===== src/rtl/logic_gate_pkg.sv =====
// Shared types and the N-input gate evaluation used by logic_gate_array.
package logic_gate_pkg;

  localparam int unsigned GF_W    = 3;
  localparam int unsigned MAX_N   = 8;

  typedef enum logic [GF_W-1:0] {
    GF_AND  = 3'd0,
    GF_NAND = 3'd1,
    GF_OR   = 3'd2,
    GF_NOR  = 3'd3,
    GF_XOR  = 3'd4,
    GF_XNOR = 3'd5,
    GF_INV  = 3'd6,
    GF_BUF  = 3'd7
  } gate_func_t;

  // Only the low n bits of vec take part; INV/BUF look at input 0 alone.
  function automatic logic gate_eval(input gate_func_t func,
                                     input logic [MAX_N-1:0] vec,
                                     input int unsigned n);
    logic v_and;
    logic v_or;
    logic v_xor;
    logic v_res;
    v_and = 1'b1;
    v_or  = 1'b0;
    v_xor = 1'b0;
    for (int unsigned i = 0; i < MAX_N; i++) begin
      if (i < n) begin
        v_and = v_and & vec[i];
        v_or  = v_or  | vec[i];
        v_xor = v_xor ^ vec[i];
      end
    end
    case (func)
      GF_AND:  v_res = v_and;
      GF_NAND: v_res = ~v_and;
      GF_OR:   v_res = v_or;
      GF_NOR:  v_res = ~v_or;
      GF_XOR:  v_res = v_xor;
      GF_XNOR: v_res = ~v_xor;
      GF_INV:  v_res = ~vec[0];
      default: v_res = vec[0];
    endcase
    return v_res;
  endfunction

endpackage


===== src/rtl/logic_gate_array_glitch_filter.sv =====
// Single-bit settling filter: a new level must persist for the threshold before
// it reaches o_q. Macro LOGIC_GATE_ASYM_FILT_EN selects per-direction thresholds.
module glitch_filter #(
`ifdef LOGIC_GATE_ASYM_FILT_EN
  parameter int unsigned RISE_CYC = 2,
  parameter int unsigned FALL_CYC = 2
`else
  parameter int unsigned FILT_CYC = 2
`endif
) (
  input  logic clk,
  input  logic rst_n,
  input  logic i_d,
  output logic o_q,
  output logic o_pending
);

`ifdef LOGIC_GATE_ASYM_FILT_EN
  localparam int unsigned CNT_MAX = (RISE_CYC > FALL_CYC) ? RISE_CYC : FALL_CYC;
`else
  localparam int unsigned CNT_MAX = FILT_CYC;
`endif
  localparam int unsigned CNT_W = (CNT_MAX > 0) ? $clog2(CNT_MAX + 1) : 1;

  logic             r_q;
  logic             r_pending;
  logic [CNT_W-1:0] r_cnt;
  logic [CNT_W-1:0] w_thr;

  // The pending direction is always the opposite of the current output level.
`ifdef LOGIC_GATE_ASYM_FILT_EN
  assign w_thr = r_q ? CNT_W'(FALL_CYC) : CNT_W'(RISE_CYC);
`else
  assign w_thr = CNT_W'(FILT_CYC);
`endif

  always_ff @(posedge clk) begin
    if (!rst_n) begin
      r_q       <= 1'b0;
      r_pending <= 1'b0;
      r_cnt     <= '0;
    end else if (i_d == r_q) begin
      r_pending <= 1'b0;
      r_cnt     <= '0;
    end else if (w_thr == '0) begin
      r_q       <= i_d;
      r_pending <= 1'b0;
      r_cnt     <= '0;
    end else if (!r_pending) begin
      r_pending <= 1'b1;
      r_cnt     <= CNT_W'(1);
    end else if (r_cnt == w_thr) begin
      r_q       <= ~r_q;
      r_pending <= 1'b0;
      r_cnt     <= '0;
    end else begin
      r_cnt     <= r_cnt + CNT_W'(1);
    end
  end

  assign o_q       = r_q;
  assign o_pending = r_pending;

endmodule


===== src/rtl/logic_gate_array.sv =====
// CH-channel N-input gate array with DELAY-cycle pipeline and per-channel glitch
// filter. Define LOGIC_GATE_ASYM_FILT_EN for separate rise/fall thresholds.
module logic_gate_array
  import logic_gate_pkg::*;
#(
  parameter int unsigned CH       = 4,
  parameter int unsigned N        = 2,
  parameter int unsigned DELAY    = 1,
`ifdef LOGIC_GATE_ASYM_FILT_EN
  parameter int unsigned RISE_CYC = 2,
  parameter int unsigned FALL_CYC = 2
`else
  parameter int unsigned FILT_CYC = 2
`endif
) (
  input  logic            clk,
  input  logic            rst_n,
  input  logic [GF_W-1:0] func,
  input  logic [CH*N-1:0] in_bus,
  output logic [CH-1:0]   out,
  output logic [CH-1:0]   pending
);

  logic [CH-1:0] w_g;
  logic [CH-1:0] r_pipe [DELAY];

  // Samples carry the function in force when they were taken; no flush on change.
  always_ff @(posedge clk) begin
    if (!rst_n) begin
      for (int unsigned i = 0; i < DELAY; i++) r_pipe[i] <= '0;
    end else begin
      r_pipe[0] <= w_g;
      for (int unsigned i = 1; i < DELAY; i++) r_pipe[i] <= r_pipe[i-1];
    end
  end

  for (genvar c = 0; c < CH; c++) begin : g_ch
    assign w_g[c] = gate_eval(gate_func_t'(func), MAX_N'(in_bus[c*N +: N]), N);

    glitch_filter #(
`ifdef LOGIC_GATE_ASYM_FILT_EN
      .RISE_CYC (RISE_CYC),
      .FALL_CYC (FALL_CYC)
`else
      .FILT_CYC (FILT_CYC)
`endif
    ) u_filt (
      .clk       (clk),
      .rst_n     (rst_n),
      .i_d       (r_pipe[DELAY-1][c]),
      .o_q       (out[c]),
      .o_pending (pending[c])
    );
  end

endmodule


===== config.mk =====
export PLATFORM = ihp-sg13g2
export DESIGN_NAME = logic_gate_array
export DESIGN_NICKNAME = d
export VERILOG_FILES = /design/src/rtl/logic_gate_pkg.sv /design/src/rtl/logic_gate_array_glitch_filter.sv /design/src/rtl/logic_gate_array.sv
export SDC_FILE = /design/constraint.sdc
export NUM_CORES = 1
export LEC_CHECK = 0
export CORE_AREA = 18 18 81 84
export CTS_CLUSTER_SIZE = 8
export DETAILED_ROUTE_END_ITERATION = 8
export DIE_AREA = 0 0 99 102
export DONT_BUFFER_PORTS = 1
export PLACE_DENSITY_LB_ADDON = 0.12
export SYNTH_ARGS = -nofsm -noshare
export SYNTH_HDL_FRONTEND = slang
export SYNTH_HIERARCHICAL = 1
export SYNTH_SLANG_ARGS = --single-unit

===== constraint.sdc =====
create_clock -name clk -period 0.9 [get_ports clk]
set_clock_uncertainty 0.1 [all_clocks]
set_input_delay 0.045 -clock clk [delete_from_list [all_inputs] [get_ports clk]]
set_output_delay 0.045 -clock clk [all_outputs]
set_load 0.05 [all_outputs]

Word level (Yosys, flattened, before mapping). Memory sizes are Yosys's and may differ from the RTL's. Index checks and enable logic that the tools add are counted.

Register bits: 16. Bits in latches: 0. RAM bits: 4. ROM bits: 0. Input port bits: 13. Output and inout port bits: 8. Logic and storage cells: 114. Memories kept: 1.

Add/sub/neg operators: 4. $mul: 0. Div/mod/pow operators: 0. Order comparisons: 0. Eq/ne operators: 14. Shifts and indexed selects: 0. Mux-type cells: 24. Bitwise logic cells: 41. Reduce and logical (&&, ||, !) cells: 14.

Memory list: r_pipe (depth 1, width 4, rd ports 1, clocked after memory_dff 0, wr ports 1, line logic_gate_array.sv:25) `logic [CH-1:0] r_pipe [DELAY];`.

Operators with widths (number): 1-bit NOT (29); 1-bit case mux with 7 select lines (4); 4-bit OR reduction (5); 1-bit 2-to-1 mux (19); 3-bit AND reduction (4); 3-bit equality test (second input constant) (3); 2-bit by 1-bit adder with 2-bit output (second input constant) (4); 2-bit equality test (second input constant) (4); 2-bit OR reduction (4); 3-bit by 2-bit equality test with 1-bit output (second input constant) (2); 1-bit bitwise AND (4); 1-bit equality test (4); 4-bit 2-to-1 mux (1); 1-bit bitwise OR (4); 1-bit XOR (4); 3-bit by 1-bit equality test with 1-bit output (second input constant) (1); 3-bit zero test (1).

Longest topological paths before layout. Gate-level depths: netlist of run 1.

Word-level depth: 4. Depth in mapped cells: 4. Mapped depth without buffers: 4.

Modules after synthesis. The synthesis of run 1 kept the hierarchy.

By module, submodules not included: glitch_filter (instances 4, cells each 15, area each 324.8 µm², seq. area each 196.0 µm²); logic_gate_array (instances 1, cells each 36, area each 529.8 µm², seq. area each 196.0 µm²).

Least setup slack after synthesis of run 1. Ideal clock, no wire load.

Path kind: reg2reg. From: reg g_ch[0].u_filt.r_q. To: reg g_ch[0].u_filt.r_cnt[1]. Library setup time: 120 ps. Data arrival time: 668 ps. Required time: 680 ps. Setup slack: 12 ps. Cell stages (with the launch flop): 3. Path buffers: 0. Period minus slack after synthesis: 888 ps. Cell sequence: dfrbpq_1 > xor2_1 > and4_1.

Longest elaborated chain between the ends: 2.

Ends and longest elaborated chain: start: declaration (line logic_gate_array_glitch_filter.sv:25) `logic r_q;`; start signal: assignment (line logic_gate_array_glitch_filter.sv:46) `r_q <= i_d;`; start signal: assignment (line logic_gate_array_glitch_filter.sv:53) `r_q <= ~r_q;`; 1-bit equality test (line logic_gate_array_glitch_filter.sv:42) `end else if (i_d == r_q) begin`; 4-bit OR reduction (no line); end signal: assignment (line logic_gate_array_glitch_filter.sv:57) `r_cnt <= r_cnt + CNT_W'(1);`; end: declaration (line logic_gate_array_glitch_filter.sv:27) `logic [CNT_W-1:0] r_cnt;`.

Every way passes these cells. A chain may end at the register's enable or synchronous reset.

Worst setup path in the final report of run 1.
From: in func[1]. To: mem r_pipe[0][3].

Longest elaborated chain between the ends: 3.

Ends and longest elaborated chain: start: declaration (line logic_gate_array.sv:18) `input logic [GF_W-1:0] func,`; 3-bit equality test (tied with other cells) (line logic_gate_pkg.sv:36) `case (func)`; 1-bit case mux with 7 select lines (*) (line logic_gate_pkg.sv:36); 4-bit 2-to-1 mux (no line) (*); end: declaration (line logic_gate_array.sv:25).

Mark *: on every way between the ends. The rest lies on a longest branch, timed or not.

==> results of run 1 <==
[layer usage]
metal   track usage [%]  share of wire, %  vias up
Metal5                0                 0        -
Metal4                0              0.89        0
Metal3             6.02                43        4
Metal2             10.2                56      302
Metal1                -                 -      392
[cells by family after synthesis]
family and share of synthesized area, %:
AND/OR/NAND/NOR 27.4, flip-flops 53.6, multiplexers 7.94, XOR/XNOR 5.56, AO/OA/AOI/OAI 3.57, other 1.98
[worst max-delay path, delay by kind of cell]
family / cells / cell delay [ps]
AND/OR/NAND/NOR: 1 / 50
AO/OA/AOI/OAI: 1 / 150
multiplexers: 1 / 190
buffers and inverters: 1 / 350
[power breakdown]
| group | switching (mW) | internal [mW] |
|---|---|---|
| clock network | 0.175 | 0.110 |
| registers | 0.0170 | 1.24 |
| logic | 0.0608 | 0.0663 |
| total | 0.253 | 1.42 |
[area by class of cell]
type	count	area, um2
flip-flops and latches	20	980
clock buffers	5	45.4
multi-input cells	71	813
tie cells	20	145
fillers	224	1900
repair buffers	12	123
[metrics by stage]
stage / power [mW] / utilization, %
global route: 1.74 / 52.5
detailed placement: 1.39 / 49.8
global placement: 1.39 / 49.8
CTS: 1.68 / 51.7
finish: 1.67 / 52.5
floorplan: 1.37 / -
[registers in the layout, summed over array words and instances, names as in the netlist]
signal / flops
g_ch.u_filt/r_cnt: 8
g_ch.u_filt/o_pending: 4
g_ch.u_filt/o_q: 4
r_pipe: 4
[how the worst max path moves through the flow]
stage / endpoint / cells past startpoint / start
final: r_pipe[0][3]$_SDFF_PN0_ / 4 / func[1]
after global routing: pending[3] / 1 / g_ch[3].u_filt/o_pending$_SDFF_PP0_
after CTS: pending[3] / 1 / g_ch[3].u_filt/o_pending$_SDFF_PP0_
after detailed placement: g_ch[1].u_filt/r_cnt[1]$_SDFF_PP0_ / 2 / g_ch[1].u_filt/o_q$_SDFFE_PN0P_
after global placement: g_ch[2].u_filt/r_cnt[1]$_SDFF_PP0_ / 2 / g_ch[2].u_filt/o_q$_SDFFE_PN0P_
after floorplan: g_ch[0].u_filt/r_cnt[1]$_SDFF_PP0_ / 2 / g_ch[0].u_filt/o_q$_SDFFE_PN0P_
[what timing repair did]
item                                    in CTS  in global routing
hold endpoints to repair                    20                 20
hold buffers                                 2                  2
endpoints found under the setup margin       0                  0
gates resized for setup                      0                  0
[cells in the mapped netlist, drive strengths merged]
| cell | instances |
|---|---|
| o21ai | 4 |
| tiehi | 5 |
| nor2 | 7 |
| nand2 | 4 |
| and2 | 10 |
| xnor2 | 3 |
| nor2b | 5 |
| a21oi | 1 |
| and4 | 4 |
| dfrbpq | 20 |
| mux2 | 8 |
| a221oi | 1 |
| and3 | 8 |
| xor2 | 4 |
| or2 | 2 |
| nor3 | 6 |
| nand3b | 4 |
==> results.py, run 1 <==
metrics = {
    "timing": {
        "grt_setup_unrepaired": "no",
        "layout_min_cycle_time_ps": 811,
        "report.final.slew_viol_count": 0,
        "achievable-frequency_mhz": 1230,
        "timing.slew.headroom_pct": 91.1,
        "timing.final.hold_violations": 20,
        "hold_ws_ps": -157,
        "finish_stage_setup_viols": 0,
        "fin_tns_setup_ps": 0,
        "fin_crit_sh_pct": 90.1,
        "fin_ws_ps": 89.4,
        "drv_fanout": 0,
        "worst_pin_slew_ps": 224,
    },
    "drt": {
        "drt_wl_total_um": 2570,
        "drtIter0Drc": 43,
        "routed_wl_metal3_um": 1100,
        "detail-route-antenna-nets": 0,
        "detail_route.wirelength.metal2_um": 1450,
        "post_drt_via_cell_ratio": 5.45,
        "metal4_length_um": 23,
        "detail_route.first_pass.iterations": 4,
        "detailroute.via_count": 698,
        "routed_wire_length_per_instance_um": 20.1,
        "detail_route.drc_violations": 0,
    },
    "worst_setup_path": {
        "regToRegEndpoint": "g_ch[1].u_filt/r_cnt[1]$_SDFF_PP0_",
        "worstPathArrival_ps": 790,
        "ff2ff_setup_slack_ps": 140,
        "r2r-start": "g_ch[1].u_filt/o_q$_SDFFE_PN0P_",
        "end_kind": "flip-flop",
        "timing.critical_path.slowest_cell_delay_ps": 350,
        "critPathRequiredTime_ps": 880,
        "setup.worst_path.start_class": "primary input",
        "timing.critical_path.slowest_stage_cell": "sg13g2_dlygate4sd3_1",
        "r2r_cells": 2,
        "timing_worst_setup_path_type": "in2reg",
        "path_cells": "dlygate4sd3_1 -> nand2_1 -> a221oi_1 -> mux2_1",
        "crit_fanout": 6,
    },
    "hold_path": {
        "timing.hold.worst.start": "rst_n",
        "hold_path_class": "in2reg",
        "hold_path_depth": 1,
        "min_to": "g_ch[3].u_filt/r_cnt[0]$_SDFF_PP0_",
    },
    "grt": {
        "grt_antenna_before_repair": 0,
        "globalRouteTotalUtil_pct": 3.96,
        "grt_first_pass_wirelength_um": 4240,
        "globalRoute.totalOverflow": 0,
        "first_global_vias": 714,
        "grt_max_degree": 23,
    },
    "die": {
        "floorplan.die.width_um": 99,
        "dieArea_um2": 10100,
        "placementRows": 17,
        "core-area_um2": 4010,
        "pin_count": 21,
        "die_h_um": 102,
        "floorplan.tapcells": 0,
        "initial_core_util_pct": 45.6,
    },
    "layout": {
        "layout-area-overhead-vs-synth_pct": 15.2,
        "layout-drive-gt1-share_pct": 5.47,
        "fin_area_um2": 2110,
        "n_antenna_cell": 0,
        "final_nets": 143,
        "layoutNonFillerInstCount": 128,
        "commonest_cells_after_routing_fill_and_taps_aside": "sg13g2_dfrbpq_1, sg13g2_tiehi, sg13g2_and2_1",
    },
    "logic_synthesis": {
        "yosysSeqAreaShare_pct": 53.6,
        "cell_types_occupying_the_most_area_after_synthesis": "sg13g2_dfrbpq_1, sg13g2_mux2_1, sg13g2_and3_1",
        "yosys_warnings": 7,
        "fraction_of_post_synthesis_cell_area_in_the_top_cell_type_by_area_pct": 53.6,
        "synthesis.area_per_instance_um2": 19.1,
        "area_of_the_mapped_netlist_um2": 1830,
        "synthCells": 96,
        "synth_area_leader_cell": "sg13g2_dfrbpq_1",
        "netlist-cell-type-count": 18,
        "ys_seq_elements": 20,
    },
    "cts": {
        "tritoncts.num_buffers": 5,
        "post_cts_setup_driven_buffer_insertion_count": 0,
        "cts_root_buffer": "sg13g2_buf_2",
        "clock_tree.htree_level_count": 2,
        "cts_tree": "done",
        "path_clk_slew_ps": 60,
        "clkSinkCount": 20,
        "max-clock-path-buffers": 2,
        "worst_skew_pair.late_latency_ps": 190,
    },
    "status": {
        "run_status": "finished with violations",
        "failed_checks": "negative hold slack",
    },
    "power": {
        "powerDensity_nw_per_um2": 793,
        "leakage_power_total_nw": 128,
        "peakVddDrop_mv": 2.61,
    },
    "placement": {
        "postPlaceCellArea_um2": 2000,
        "place.detailed.instances": 119,
        "numPortBuffers": 0,
        "place_hpwl_um": 1960,
        "preCtsSetupSlack_ps": 148,
        "routabilityCongestion": 0.520,
    },
    "run": {
        "timing.max_cap.violations": 0,
    },
}
Note: power is estimated with default switching activity, not from simulation.
==> inputs of run 2 (changes only) <==
--- a/config.mk
+++ b/config.mk
@@ -5,11 +5,11 @@
 export SDC_FILE = /design/constraint.sdc
 export NUM_CORES = 1
 export LEC_CHECK = 0
-export CORE_AREA = 18 18 81 84
+export CORE_UTILIZATION = 30
 export CTS_CLUSTER_SIZE = 8
 export DETAILED_ROUTE_END_ITERATION = 8
-export DIE_AREA = 0 0 99 102
 export DONT_BUFFER_PORTS = 1
+export GPL_ROUTABILITY_DRIVEN = 0
 export PLACE_DENSITY_LB_ADDON = 0.12
 export SYNTH_ARGS = -nofsm -noshare
 export SYNTH_HDL_FRONTEND = slang
==> results.py, run 2 (synthesis gave the netlist of run 1 again) <==
metrics = {
    "power": {
        "internal_power_mw": 1.52,
        "peakVddDrop_mv": 3.51,
        "swShare_pct": 14.8,
        "power.switching_uw": 265,
        "seq_power_share_pct": 70.6,
        "powerDensity_nw_per_um2": 820,
        "total_power_mw": 1.79,
        "clockPowerShare_pct": 21.8,
        "leakage_power_total_nw": 239,
        "p_comb_share_pct": 7.6,
    },
    "cts": {
        "clkSinkCount": 20,
        "worst_skew_pair.late_latency_ps": 190,
        "post_cts_setup_driven_buffer_insertion_count": 0,
        "cts_hold_buf": 7,
        "clock_tree.htree_level_count": 2,
        "cts.repair.resized": 0,
        "path_clk_slew_ps": 40,
        "cts_root_buffer": "sg13g2_buf_4",
        "max-clock-path-buffers": 2,
        "cts_tree": "done",
        "tritoncts.num_buffers": 5,
    },
    "worst_setup_path": {
        "timing.critical_path.slowest_stage_cell": "sg13g2_dlygate4sd3_1",
        "r2r_cells": 2,
        "worstPathArrival_ps": 800,
        "crit_fanout": 6,
        "setup.worst_path.start": "func[1]",
        "critPathRequiredTime_ps": 870,
        "critical_path.endpoint": "r_pipe[0][3]$_SDFF_PN0_",
        "ff2ff_setup_slack_ps": 140,
        "timing_worst_setup_path_type": "in2reg",
        "end_kind": "flip-flop",
        "timing.critical_path.slowest_cell_delay_ps": 360,
        "r2r-start": "g_ch[2].u_filt/o_q$_SDFFE_PN0P_",
        "setup.worst_path.start_class": "primary input",
        "path_cells": "dlygate4sd3_1 -> nand2_1 -> a221oi_1 -> mux2_1",
        "regToRegEndpoint": "g_ch[2].u_filt/r_cnt[1]$_SDFF_PP0_",
    },
    "layout": {
        "fillCellCount": 381,
        "fin_area_um2": 2180,
        "n_antenna_cell": 0,
        "final_nets": 146,
        "largest_register": "g_ch.u_filt/r_cnt",
        "layout-area-overhead-vs-synth_pct": 19.3,
        "commonest_cells_after_routing_fill_and_taps_aside": "sg13g2_dfrbpq_1, sg13g2_tiehi, sg13g2_and2_1",
        "layout-drive-gt1-share_pct": 5.34,
        "largest_reg_flops": 8,
    },
    "timing": {
        "fin_tns_setup_ps": 0,
        "drv_fanout": 0,
        "worst_pin_slew_ps": 227,
        "finish_stage_setup_viols": 0,
        "layout_min_cycle_time_ps": 826,
        "achievable-frequency_mhz": 1210,
        "fin_crit_sh_pct": 91.8,
        "grt_setup_unrepaired": "no",
        "fin_ws_ps": 73.6,
        "timing.slew.headroom_pct": 90.9,
        "timing.final.hold_violations": 18,
        "hold_ws_ps": -151,
        "report.final.slew_viol_count": 0,
    },
    "run": {
        "timing.max_cap.violations": 0,
    },
    "drt": {
        "detail-route-antenna-nets": 0,
        "drtIter0Drc": 35,
        "detail_route.drc_violations": 0,
        "routed_wire_length_per_instance_um": 20.5,
        "post_drt_via_cell_ratio": 5.31,
        "drt_wl_total_um": 2680,
        "detail_route.first_pass.iterations": 4,
        "detailroute.via_count": 695,
    },
    "die": {
        "pin_count": 21,
        "floorplan.tapcells": 0,
        "floorplan.die.width_um": 113,
        "core-area_um2": 5880,
        "placementRows": 20,
        "die_h_um": 113,
        "initial_core_util_pct": 31.1,
        "dieArea_um2": 12800,
    },
    "placement": {
        "place_hpwl_um": 2010,
        "numPortBuffers": 0,
        "preCtsSetupSlack_ps": 154,
        "postPlaceCellArea_um2": 2000,
    },
    "hold_path": {
        "timing.hold.worst.start": "rst_n",
        "hold_path_class": "in2reg",
    },
    "grt": {
        "globalRoute.totalOverflow": 0,
        "grt_antenna_before_repair": 0,
        "grt_first_pass_wirelength_um": 4380,
        "grt_max_degree": 23,
        "first_global_vias": 727,
        "globalRouteTotalUtil_pct": 3.33,
    },
    "status": {
        "failed_checks": "negative hold slack",
        "run_status": "finished with violations",
    },
}
==> run 2: cell count changes in the layout (fill, tap and decap cells not counted) <==
cell / previous run / this run
sg13g2_buf_2: 5 / 0
sg13g2_buf_4: 0 / 5
sg13g2_dlygate4sd3_1: 4 / 7
==> run 2: worst min-delay path by stage <==
stage / end / slack (ps) / cells after the start
after floorplan: g_ch[0].u_filt/o_pending$_SDFF_PP0_ / 40 / 1
after global placement: g_ch[3].u_filt/o_pending$_SDFF_PP0_ / 50 / 1
after detailed placement: g_ch[3].u_filt/o_pending$_SDFF_PP0_ / 50 / 1
after CTS: g_ch[3].u_filt/o_pending$_SDFF_PP0_ / -150 / 1
after global routing: g_ch[3].u_filt/o_pending$_SDFF_PP0_ / -160 / 1
final: g_ch[3].u_filt/o_pending$_SDFF_PP0_ / -150 / 1
==> run 2: area by class of cell <==
type | count | area (um2) | share of cell area, %
flip-flops and latches | 20 | 980 | 44.9
multi-input cells | 71 | 813 | 37.2
repair buffers | 15 | 172 | 7.90
tie cells | 20 | 145 | 6.65
clock buffers | 5 | 72.6 | 3.33
==> run 2: layer usage <==
layer,track usage (%),vias up,wire (um)
Metal5,0,-,0
Metal4,0,0,42
Metal3,5.45,8,1230
Metal2,8.18,287,1410
Metal1,-,400,-
==> run 2: critical path: cells and delay by family <==
kind,cells,cell delay (ps)
buffers and inverters,1,360
AND/OR/NAND/NOR,1,50
multiplexers,1,190
AO/OA/AOI/OAI,1,150
==> run 2: through the flow <==
stage	util [%]	instances	hold WS, ps
floorplan	-	111	35.5
global placement	34.0	119	47.0
detailed placement	34.0	119	51.1
CTS	37.1	131	-152
global route	37.1	131	-165
finish	37.1	131	-151
==> run 2: power groups by stage <==
| stage | Clock [mW] | Sequential [mW] | Combinational, mW |
|---|---|---|---|
| final | 0.391 | 1.26 | 0.136 |
| after global routing | 0.454 | 1.26 | 0.148 |
| after CTS | 0.417 | 1.26 | 0.135 |
| after detailed placement | 0 | 1.28 | 0.115 |
| after global placement | 0 | 1.28 | 0.114 |
| after floorplan | 0 | 1.29 | 0.0838 |
==> inputs of run 3 (changes only) <==
--- a/config.mk
+++ b/config.mk
@@ -5,10 +5,10 @@
 export SDC_FILE = /design/constraint.sdc
 export NUM_CORES = 1
 export LEC_CHECK = 0
+export BUFFER_PORTS_ARGS = -buffer_cell sg13g2_buf_2
 export CORE_UTILIZATION = 30
 export CTS_CLUSTER_SIZE = 8
 export DETAILED_ROUTE_END_ITERATION = 8
-export DONT_BUFFER_PORTS = 1
 export GPL_ROUTABILITY_DRIVEN = 0
 export PLACE_DENSITY_LB_ADDON = 0.12
 export SYNTH_ARGS = -nofsm -noshare
==> results.py, run 3 (synthesis gave the netlist of run 1 again) <==
metrics = {
    "die": {
        "floorplan.tapcells": 0,
        "die_h_um": 113,
        "initial_core_util_pct": 31.1,
        "pin_count": 21,
        "floorplan.die.width_um": 113,
        "dieArea_um2": 12800,
        "core-area_um2": 5880,
        "placementRows": 20,
    },
    "timing": {
        "grt_setup_unrepaired": "no",
        "fin_crit_sh_pct": 83.3,
        "finish_stage_setup_viols": 0,
        "worst_pin_slew_ps": 147,
        "timing.slew.headroom_pct": 94.1,
        "timing.final.hold_violations": 0,
        "achievable-frequency_mhz": 1330,
        "drv_fanout": 0,
        "report.final.slew_viol_count": 0,
        "hold_ws_ps": 27.2,
        "fin_tns_setup_ps": 0,
        "layout_min_cycle_time_ps": 750,
        "fin_ws_ps": 150,
    },
    "placement": {
        "preCtsSetupSlack_ps": 62.6,
        "numPortBuffers": 20,
        "postPlaceCellArea_um2": 2160,
        "place_hpwl_um": 2250,
    },
    "grt": {
        "grt_max_degree": 9,
        "grt_antenna_before_repair": 0,
        "globalRoute.totalOverflow": 0,
        "grt_first_pass_wirelength_um": 4570,
        "globalRouteTotalUtil_pct": 3.40,
        "first_global_vias": 855,
    },
    "layout": {
        "layout-drive-gt1-share_pct": 19.1,
        "fillCellCount": 375,
        "n_antenna_cell": 0,
        "largest_reg_flops": 8,
        "fin_area_um2": 2230,
        "largest_register": "g_ch.u_filt/r_cnt",
        "layout-area-overhead-vs-synth_pct": 21.8,
        "multiInputGateArea_um2": 813,
        "commonest_cells_after_routing_fill_and_taps_aside": "sg13g2_dfrbpq_1, sg13g2_tiehi, sg13g2_buf_2",
        "final_nets": 156,
        "seqCellArea_um2": 980,
    },
    "power": {
        "powerDensity_nw_per_um2": 811,
        "seq_power_share_pct": 69.9,
        "p_comb_share_pct": 8.6,
        "peakVddDrop_mv": 4.13,
        "leakage_power_total_nw": 237,
        "swShare_pct": 15.5,
        "power.switching_uw": 281,
        "clockPowerShare_pct": 21.5,
        "total_power_mw": 1.81,
        "internal_power_mw": 1.53,
    },
    "cts": {
        "cts_root_buffer": "sg13g2_buf_4",
        "post_cts_setup_driven_buffer_insertion_count": 0,
        "cts_tree": "done",
        "cts_hold_buf": 0,
        "max-clock-path-buffers": 2,
        "clock_tree.htree_level_count": 2,
        "tritoncts.num_buffers": 5,
        "worst_skew_pair.late_latency_ps": 180,
        "cts.repair.resized": 0,
        "clkSinkCount": 20,
        "path_clk_slew_ps": 40,
    },
    "worst_setup_path": {
        "setup.worst_path.start": "g_ch[0].u_filt/o_pending$_SDFF_PP0_",
        "setup.worst_path.start_class": "flip-flop",
        "timing.critical_path.slowest_cell_delay_ps": 210,
        "timing_worst_setup_path_type": "reg2reg",
        "critPathRequiredTime_ps": 870,
        "end_kind": "flip-flop",
        "timing.critical_path.slowest_stage_cell": "sg13g2_dfrbpq_1",
        "path_cells": "nand3b_1 -> mux2_1",
        "cp_num_buf_inv": 0,
        "worstPathArrival_ps": 720,
        "r2r-start": "g_ch[0].u_filt/o_pending$_SDFF_PP0_",
        "cp_top_family": "flip-flops",
        "crit_fanout": 4,
    },
    "drt": {
        "post_drt_via_cell_ratio": 5.33,
        "detailroute.via_count": 751,
        "detail-route-antenna-nets": 0,
        "drt_wl_total_um": 2750,
        "detail_route.first_pass.iterations": 4,
        "drtIter0Drc": 40,
        "routed_wire_length_per_instance_um": 19.5,
        "detail_route.drc_violations": 0,
    },
    "hold_path": {
        "timing.hold.worst.start": "func[0]",
        "hold_path_class": "in2reg",
    },
    "run": {
        "timing.max_cap.violations": 0,
    },
    "status": {
        "run_status": "completed",
    },
}
[run 3: tightest hold or removal path: cells and delay by family]
family | cells | cell delay [ps]
muxes | 1 | 110
buffers and inverters | 1 | 60
and+or+nand+nor | 1 | 60
[run 3: layer usage]
metal | up-vias | global-route usage [%] | routed length, um
Metal4 | 0 | 0 | 23
Metal3 | 6 | 6.33 | 1350
Metal5 | - | 0 | 0
Metal1 | 422 | - | -
Metal2 | 323 | 7.34 | 1380
[run 3: power by group through the flow]
stage	combinational, mW	sequential (mW)	clock (mW)
finish	0.156	1.26	0.388
global placement	0.153	1.28	0
detailed placement	0.156	1.28	0
floorplan	0.0838	1.29	0
global route	0.175	1.26	0.450
CTS	0.157	1.26	0.416
[run 3: area by class of cell]
class                      instances  share of cell area [%]
sequential                        20                    44.0
multi-input combinational         71                    36.5
timing repair buffer              25                    9.77
clock buffer                       5                    3.26
tie                               20                    6.51
[run 3: path summary, 6_finish.rpt]
check,end,depth (start not counted),slack (ps)
max,g_ch[0].u_filt/o_q$_SDFFE_PN0P_,2,150
min,r_pipe[0][0]$_SDFF_PN0_,3,30
max reg2reg,g_ch[0].u_filt/o_q$_SDFFE_PN0P_,2,150
min reg2reg,g_ch[2].u_filt/r_cnt[1]$_SDFF_PP0_,1,190
[run 3: stage by stage]
step / utilization, % / std cells
finish: 37.9 / 141
CTS: 37.9 / 141
global route: 37.9 / 141
floorplan: - / 111
global placement: 36.7 / 136
detailed placement: 36.7 / 136
